**config.mk**
```make
export PLATFORM = asap7
export DESIGN_NAME = branch_unit_flat
export DESIGN_NICKNAME = d
export VERILOG_FILES = /design/src/rtl/branch_unit_if.sv /design/src/rtl/branch_unit.sv /design/src/flat_wrapper.sv
export SDC_FILE = /design/constraint.sdc
export NUM_CORES = 1
export LEC_CHECK = 0
export BUFFER_PORTS_ARGS = -buffer_cell BUFx2_ASAP7_75t_R
export CORE_MARGIN = 3
export CORE_UTILIZATION = 51
export CORNER = WC
export CTS_CLUSTER_DIAMETER = 5
export CTS_CLUSTER_SIZE = 40
export DETAILED_ROUTE_END_ITERATION = 8
export PLACE_DENSITY = 0.74
export SYNTH_ARGS = -nofsm -noshare
export SYNTH_HDL_FRONTEND = slang
export SYNTH_SLANG_ARGS = --single-unit
```
**constraint.sdc**
```tcl
# times in ps, capacitances in fF
create_clock -name clk -period 890 [get_ports clk]
set_input_delay 133.5 -clock clk [delete_from_list [all_inputs] [get_ports clk]]
set_output_delay 133.5 -clock clk [all_outputs]
set_load 5 [all_outputs]
```
**src/rtl/branch_unit_if.sv**
```systemverilog
// Bus bundle for branch_unit: request fields from the decoder and the
// result fields returned by the branch unit.
interface branch_unit_if #(
   parameter int ADDR_W = 16
);
   logic              start;
   logic [7:0]        opcode;
   logic [7:0]        flags;
   logic [ADDR_W-1:0] pc_in;
   logic [7:0]        offset;
   logic              busy;
   logic              done;
   logic              taken;
   logic              illegal;
   logic [ADDR_W-1:0] pc_out;
   logic [1:0]        cycles;

   // Decoder side: issues requests, observes results.
   modport master (
      output start, opcode, flags, pc_in, offset,
      input  busy, done, taken, illegal, pc_out, cycles
   );

   // Branch unit side.
   modport slave (
      input  start, opcode, flags, pc_in, offset,
      output busy, done, taken, illegal, pc_out, cycles
   );
endinterface

```
**src/rtl/branch_unit.sv**
```systemverilog
// Multi-cycle 6502 relative-branch unit with 6502 cycle accounting.
// A taken branch costs one extra state (ADD_LO); a page cross costs a
// further state (FIX_HI) that corrects the upper address bits.
// Optional feature macro: BRANCH_BRA_EN (65C02 BRA, opcode 8'h80, always taken).
// ADDR_W must be at least 9; the page is always the low 8 bits.
module branch_unit #(
   parameter int ADDR_W = 16
) (
   input  logic         clk,
   input  logic         rst,
   branch_unit_if.slave bus
);

   localparam int HI_W = ADDR_W - 8;

   typedef enum logic [1:0] {
      S_IDLE,
      S_EVAL,
      S_ADD_LO,
      S_FIX_HI
   } state_t;

   state_t state, state_nx;

   // Request captured at the accept edge; inputs may change afterwards.
   logic [7:0]        op_q;
   logic [3:0]        flg_q;   // {N, V, Z, C}
   logic [ADDR_W-1:0] pc_q;
   logic [7:0]        off_q;
   logic [7:0]        lo_q;    // low byte of the target, kept for FIX_HI

   // Decode / datapath terms
   logic              accept;
   logic              is_bra;
   logic              legal;
   logic              sel_flag;
   logic              cond_taken;
   logic [8:0]        lo_sum;
   logic              page_cross;
   logic [HI_W-1:0]   hi_adj;

   // Result staged for the done pulse
   logic              fin;
   logic              res_taken;
   logic              res_illegal;
   logic [1:0]        res_cycles;
   logic [ADDR_W-1:0] res_pc;

   assign accept = (state == S_IDLE) && bus.start;

`ifdef BRANCH_BRA_EN
   assign is_bra = (op_q == 8'h80);
`else
   assign is_bra = 1'b0;
`endif

   assign legal = (op_q[4:0] == 5'b10000) || is_bra;

   // Select the flag named by opcode[7:6].
   always_comb begin
      // NOTE: every always_comb output gets a default first so no path can infer a latch.
      sel_flag = 1'b0;
      case (op_q[7:6])
         2'b00:   sel_flag = flg_q[3];   // N
         2'b01:   sel_flag = flg_q[2];   // V
         2'b10:   sel_flag = flg_q[0];   // C
         default: sel_flag = flg_q[1];   // Z
      endcase
   end

   assign cond_taken = legal && (is_bra || (sel_flag == op_q[5]));

   // Low-byte add; a carry out against a positive offset, or no carry
   // against a negative one, means the target lies on another page.
   assign lo_sum     = {1'b0, pc_q[7:0]} + {1'b0, off_q};
   assign page_cross = off_q[7] ^ lo_sum[8];
   assign hi_adj     = off_q[7] ? (pc_q[ADDR_W-1:8] - HI_W'(1))
                                : (pc_q[ADDR_W-1:8] + HI_W'(1));

   // State register.
   always_ff @(posedge clk or posedge rst) begin
      if (rst) begin
         // NOTE: sequential state uses non-blocking assignments so every register samples pre-edge values.
         state <= S_IDLE;
      end else begin
         state <= state_nx;
      end
   end

   // Next-state logic.
   always_comb begin
      state_nx = state;
      case (state)
         S_IDLE:   if (bus.start) state_nx = S_EVAL;
         S_EVAL:   state_nx = cond_taken ? S_ADD_LO : S_IDLE;
         S_ADD_LO: state_nx = page_cross ? S_FIX_HI : S_IDLE;
         S_FIX_HI: state_nx = S_IDLE;
         default:  state_nx = S_IDLE;
      endcase
   end

   // Output decode: which state finishes and what result it reports.
   always_comb begin
      fin         = 1'b0;
      res_taken   = 1'b0;
      res_illegal = 1'b0;
      res_cycles  = 2'd0;
      res_pc      = pc_q;
      case (state)
         S_EVAL: begin
            if (!cond_taken) begin
               fin         = 1'b1;
               res_illegal = !legal;
            end
         end
         S_ADD_LO: begin
            if (!page_cross) begin
               fin        = 1'b1;
               res_taken  = 1'b1;
               res_cycles = 2'd1;
               res_pc     = {pc_q[ADDR_W-1:8], lo_sum[7:0]};
            end
         end
         S_FIX_HI: begin
            fin        = 1'b1;
            res_taken  = 1'b1;
            res_cycles = 2'd2;
            res_pc     = {hi_adj, lo_q};
         end
         default: ;
      endcase
   end

   assign bus.busy = (state != S_IDLE);

   // Capture the request on accept and keep the low target byte for FIX_HI.
   always_ff @(posedge clk or posedge rst) begin
      if (rst) begin
         op_q  <= '0;
         flg_q <= '0;
         pc_q  <= '0;
         off_q <= '0;
         lo_q  <= '0;
      end else begin
         if (accept) begin
            op_q  <= bus.opcode;
            flg_q <= {bus.flags[7], bus.flags[6], bus.flags[1], bus.flags[0]};
            pc_q  <= bus.pc_in;
            off_q <= bus.offset;
         end
         if (state == S_ADD_LO) begin
            lo_q <= lo_sum[7:0];
         end
      end
   end

   // Result registers: load together with the done pulse, hold otherwise.
   always_ff @(posedge clk or posedge rst) begin
      if (rst) begin
         bus.done    <= 1'b0;
         bus.taken   <= 1'b0;
         bus.illegal <= 1'b0;
         bus.cycles  <= 2'd0;
         bus.pc_out  <= '0;
      end else begin
         bus.done <= fin;
         if (fin) begin
            bus.taken   <= res_taken;
            bus.illegal <= res_illegal;
            bus.cycles  <= res_cycles;
            bus.pc_out  <= res_pc;
         end
      end
   end

endmodule

```
**src/flat_wrapper.sv**
```systemverilog
// flat-port wrapper written by rule: the top's interface ports become plain ports
module branch_unit_flat 
#(
   parameter int ADDR_W = 16
)
  (clk, rst, bus_start, bus_opcode, bus_flags, bus_pc_in, bus_offset, bus_busy, bus_done, bus_taken, bus_illegal, bus_pc_out, bus_cycles);
  branch_unit_if #(.ADDR_W(ADDR_W)) bus_i ();
  input  logic clk;
  input  logic rst;
  input wire logic [$bits(bus_i.start)-1:0] bus_start;
  input wire logic [$bits(bus_i.opcode)-1:0] bus_opcode;
  input wire logic [$bits(bus_i.flags)-1:0] bus_flags;
  input wire logic [$bits(bus_i.pc_in)-1:0] bus_pc_in;
  input wire logic [$bits(bus_i.offset)-1:0] bus_offset;
  output wire logic [$bits(bus_i.busy)-1:0] bus_busy;
  output wire logic [$bits(bus_i.done)-1:0] bus_done;
  output wire logic [$bits(bus_i.taken)-1:0] bus_taken;
  output wire logic [$bits(bus_i.illegal)-1:0] bus_illegal;
  output wire logic [$bits(bus_i.pc_out)-1:0] bus_pc_out;
  output wire logic [$bits(bus_i.cycles)-1:0] bus_cycles;
  assign bus_i.start = bus_start;
  assign bus_i.opcode = bus_opcode;
  assign bus_i.flags = bus_flags;
  assign bus_i.pc_in = bus_pc_in;
  assign bus_i.offset = bus_offset;
  assign bus_busy = bus_i.busy;
  assign bus_done = bus_i.done;
  assign bus_taken = bus_i.taken;
  assign bus_illegal = bus_i.illegal;
  assign bus_pc_out = bus_i.pc_out;
  assign bus_cycles = bus_i.cycles;
  branch_unit #(.ADDR_W(ADDR_W)) u_core (.clk(clk), .rst(rst), .bus(bus_i));
endmodule
```
==> summary.txt <==
Route
  – Initial DRC count: around 130
  – DR WL/cell: 2.042 um
  – Via count: 4038
  – Vias per Instance: 6.764
  – Drt total wl: 1219 um
  – DRC: 0
  – Remaining antenna violation count: 0
  – DRT Pass-1 Iters: 4

Clocking
  – Setup Buffers After CTS: 0
  – Clock latency on the worst-skew pair: 90 ps
  – Cts bufs inserted: 9
  – Root buf cell: BUFx4
  – Max clock buf depth: 2
  – Post-CTS Hold Buffers: 0
  – Post-cts gate resize count: 0
  – Worst-path clk slew: 33 ps
  – H-tree Lvls: 3
  – CTS Sinks: 67
  – CTS tree: built

STA
  – Final Slew Violations: 0
  – Final setup vio count: 0
  – Crit path time final: 661.8 ps
  – RSZ-0062 raised after global routing: false
  – Worst rel slew slack: a little under a third
  – Clock skew: 5.776 ps
  – Worst-margin pin slew: 218.6 ps
  – Fmax: 1511 MHz
  – Final WS setup: 228.2 ps
  – Tcrit/Tclk final: 74.36%
  – Final setup TNS: 0 ps
  – Final hold violations: 0

Worst setup path
  – Worst path max stage delay: 165 ps
  – Crit Path Max Fanout: 14
  – Worst Path Class, Setup: reg -> reg
  – Reg-to-reg setup timing slack: approximately 230 ps
  – Crit start category: register
  – Crit-path cells: INVx1 -> NAND2x1 -> AOI211x1 -> OR4x1 -> AND2x4 -> INVx5 -> AO31x2
  – Worst path arrival time: roughly 720 ps
  – WP data required: 951 ps
  – Slowest stage cell, crit path: DFFASRHQNx1
  – Worst Setup End Kind: register

Floorplan
  – Die area: 279.5 um^2
  – Row cnt: 38
  – Core area: 109.7 um^2
  – Die X: 16.72 um
  – Ports: 65
  – Initial Utilization: 53.42%
  – DIE HEIGHT: approximately 17 um

Run status
  – Status: finished clean

Yosys
  – Mean Syn Cell Area: 0.1461 um^2
  – Yosys reg bits: 67
  – Asr flop ratio synth: 100.0%
  – Synthesized cell area: 58.60 um^2
  – Yosys warnings: 1
  – Cells after Synth: 401
  – Main synth FF type: DFFASRHQNx1
  – Sequential share of the synthesized area: between 40% and 50%
  – Synth cell types: 42

Placed design
  – Global placer's final weighted congestion: 0.5699
  – Detailed Place HPWL: 944.9 um
  – Placed insts: between 500 and 600
  – Setup Slack @ Placement: roughly 250 ps
  – I/O Buffers: 60

GRT
  – Largest net degree at the start of global routing: 45
  – Vias in the first global route: 3627
  – Residual overflow from global routing: 0
  – Gr usage total: 5.305%
  – Global-route wire length before repair: 1941 um

Cells and area
  – FF/Latch Area: between 20 and 30 um^2
  – Final cell count without fillers: 597
  – Final #Nets: 562
  – Filler instances: 630
  – Multi-input gate area: 28.84 um^2
  – Antenna cells: 0
  – Share of layout cells above drive strength 1: 34.17%
  – Area grow syn2layout: 16.25%

Power and ir drop
  – Pwr Density: 6061 mW/mm^2
  – Overall Power: 0.4128 mW
  – Max VDD drop: 2794 uV
  – Leak pwr: roughly 600 nW

Min path
  – Worst hold path type: in -> reg

Flow run
  – Max-cap violations: 0
==> area by class of cell <==
type                       instances  area share, %
clock inverter                     2         0.2140
multi-input combinational        262          42.34
clock buffer                      14          2.761
tie                               67          4.302
tap                               76          3.253
timing repair buffer              63          6.742
inverter                          46          3.104
sequential                        67          37.29
==> metrics by stage <==
| stage | instance area (um^2) | hold slack [ps] | utilization [%] |
|---|---|---|---|
| 4_1_cts | 68.12 | 70.17 | 62.09 |
| 5_1_grt | 68.12 | 66.47 | 62.09 |
| 6_report | 68.12 | 70.96 | 62.09 |
| 3_3_place_gp | 66.09 | 82.68 | 60.25 |
| 2_1_floorplan | 61.48 | 78.89 | - |
| 3_5_place_dp | 66.09 | 83.01 | 60.25 |
==> synthesized netlist by cell type, types with 3 or more instances <==
cell type / count / share of area, %
AO211x2: 3 / 1.2
AOI211x1: 4 / 1.2
OR2x2: 4 / 0.60
AOI21x1: 12 / 2.4
OA21x2: 46 / 8.0
XNOR2x2: 12 / 3.3
BUFx2: 19 / 2.4
NOR2x1: 6 / 0.90
AND3x1: 16 / 2.4
AND4x1: 9 / 1.6
OAI21x1: 10 / 2.0
AO221x1: 5 / 1.2
FAx1: 3 / 1.0
XOR2x2: 6 / 1.6
INVx1: 44 / 3.3
OR4x1: 7 / 1.2
AO21x1: 18 / 2.7
OA22x2: 4 / 1.0
AND2x2: 11 / 1.6
DFFASRHQNx1: 67 / 43
OR3x1: 28 / 4.2
OAI22x1: 4 / 1.0
NAND2x1: 35 / 5.2
==> kinds of logic (layout without fill, tap and decap cells) <==
family / after synthesis / count (layout) / share of synthesized area [%]
xor gates and xnor gates: 18 / 18 / 4.927
DFF: 67 / 67 / 43.34
other: 1 / 67 / 0.07465
buffers and inverters: 71 / 125 / 7.365
AOI/OAI and AO/OA: 118 / 118 / 23.86
and+or+nand+nor: 122 / 122 / 19.16
adders and majority gates: 4 / 4 / 1.269
==> where the power goes <==
part           internal [mW]  switching [mW]
Clock                 0.0318          0.0244
Combinational          0.103           0.110
Sequential             0.112          0.0317
==> state kept, by name (all words and copies together) (netlist names) <==
register / count
u_core.bus.pc_out: 16
u_core.pc_q: 16
u_core.lo_q: 8
u_core.off_q: 8
u_core.op_q: 8
u_core.flg_q: 4
u_core.bus.cycles: 2
u_core.state: 2
u_core.bus.done: 1
u_core.bus.illegal: 1
u_core.bus.taken: 1
==> cell usage in the layout (no fill, tap or decap), drive strengths merged, types with 5 or more instances in the layout <==
cell type / count
BUF: 77
DFFASRHQN: 67
TIEHI: 67
INV: 48
OA21: 46
NAND2: 35
OR3: 28
AO21: 19
AND3: 16
AND2: 13
AOI21: 12
XNOR2: 12
OAI21: 10
AND4: 9
OR4: 7
XOR2: 6
NOR2: 6
AO221: 5
==> path summary, 6_finish.rpt <==
| kind | to | cells after the start | start |
|---|---|---|---|
| setup / recovery | u_core.bus.pc_out[0]$_DFFE_PP0P_ | 7 | u_core.off_q[7]$_DFFE_PP0P_ |
| hold / removal | u_core.pc_q[5]$_DFFE_PP0P_ | 2 | bus_pc_in[5] |
| setup reg to reg | u_core.bus.pc_out[0]$_DFFE_PP0P_ | 7 | u_core.off_q[7]$_DFFE_PP0P_ |
| hold reg to reg | u_core.bus.pc_out[8]$_DFFE_PP0P_ | 1 | u_core.bus.pc_out[8]$_DFFE_PP0P_ |
| max in group asynchronous | u_core.bus.cycles[0]$_DFFE_PP0P_ | 3 | rst |
| min in group asynchronous | u_core.bus.done$_DFF_PP0_ | 2 | rst |
==> worst max-delay path: cells and delay by family, from the launching register on <==
kind                   cells  cell delay (ps)
AOI/OAI and AO/OA          2               68
and+or+nand+nor            3              241
DFF                        1              165
buffers and inverters      2              151
==> metal layers <==
| metal | wire (um) | global-route usage, % | up-vias |
|---|---|---|---|
| M5 | 45 | 1.757 | 0 |
| M2 | 445 | 11.94 | 2206 |
| M3 | 545 | 9.391 | 252 |
| M7 | 0 | 0 | - |
| M4 | 183 | 3.019 | 47 |
| M1 | - | - | 1533 |
| M6 | 0 | 0 | 0 |
Power figures use the tool's default switching activity.
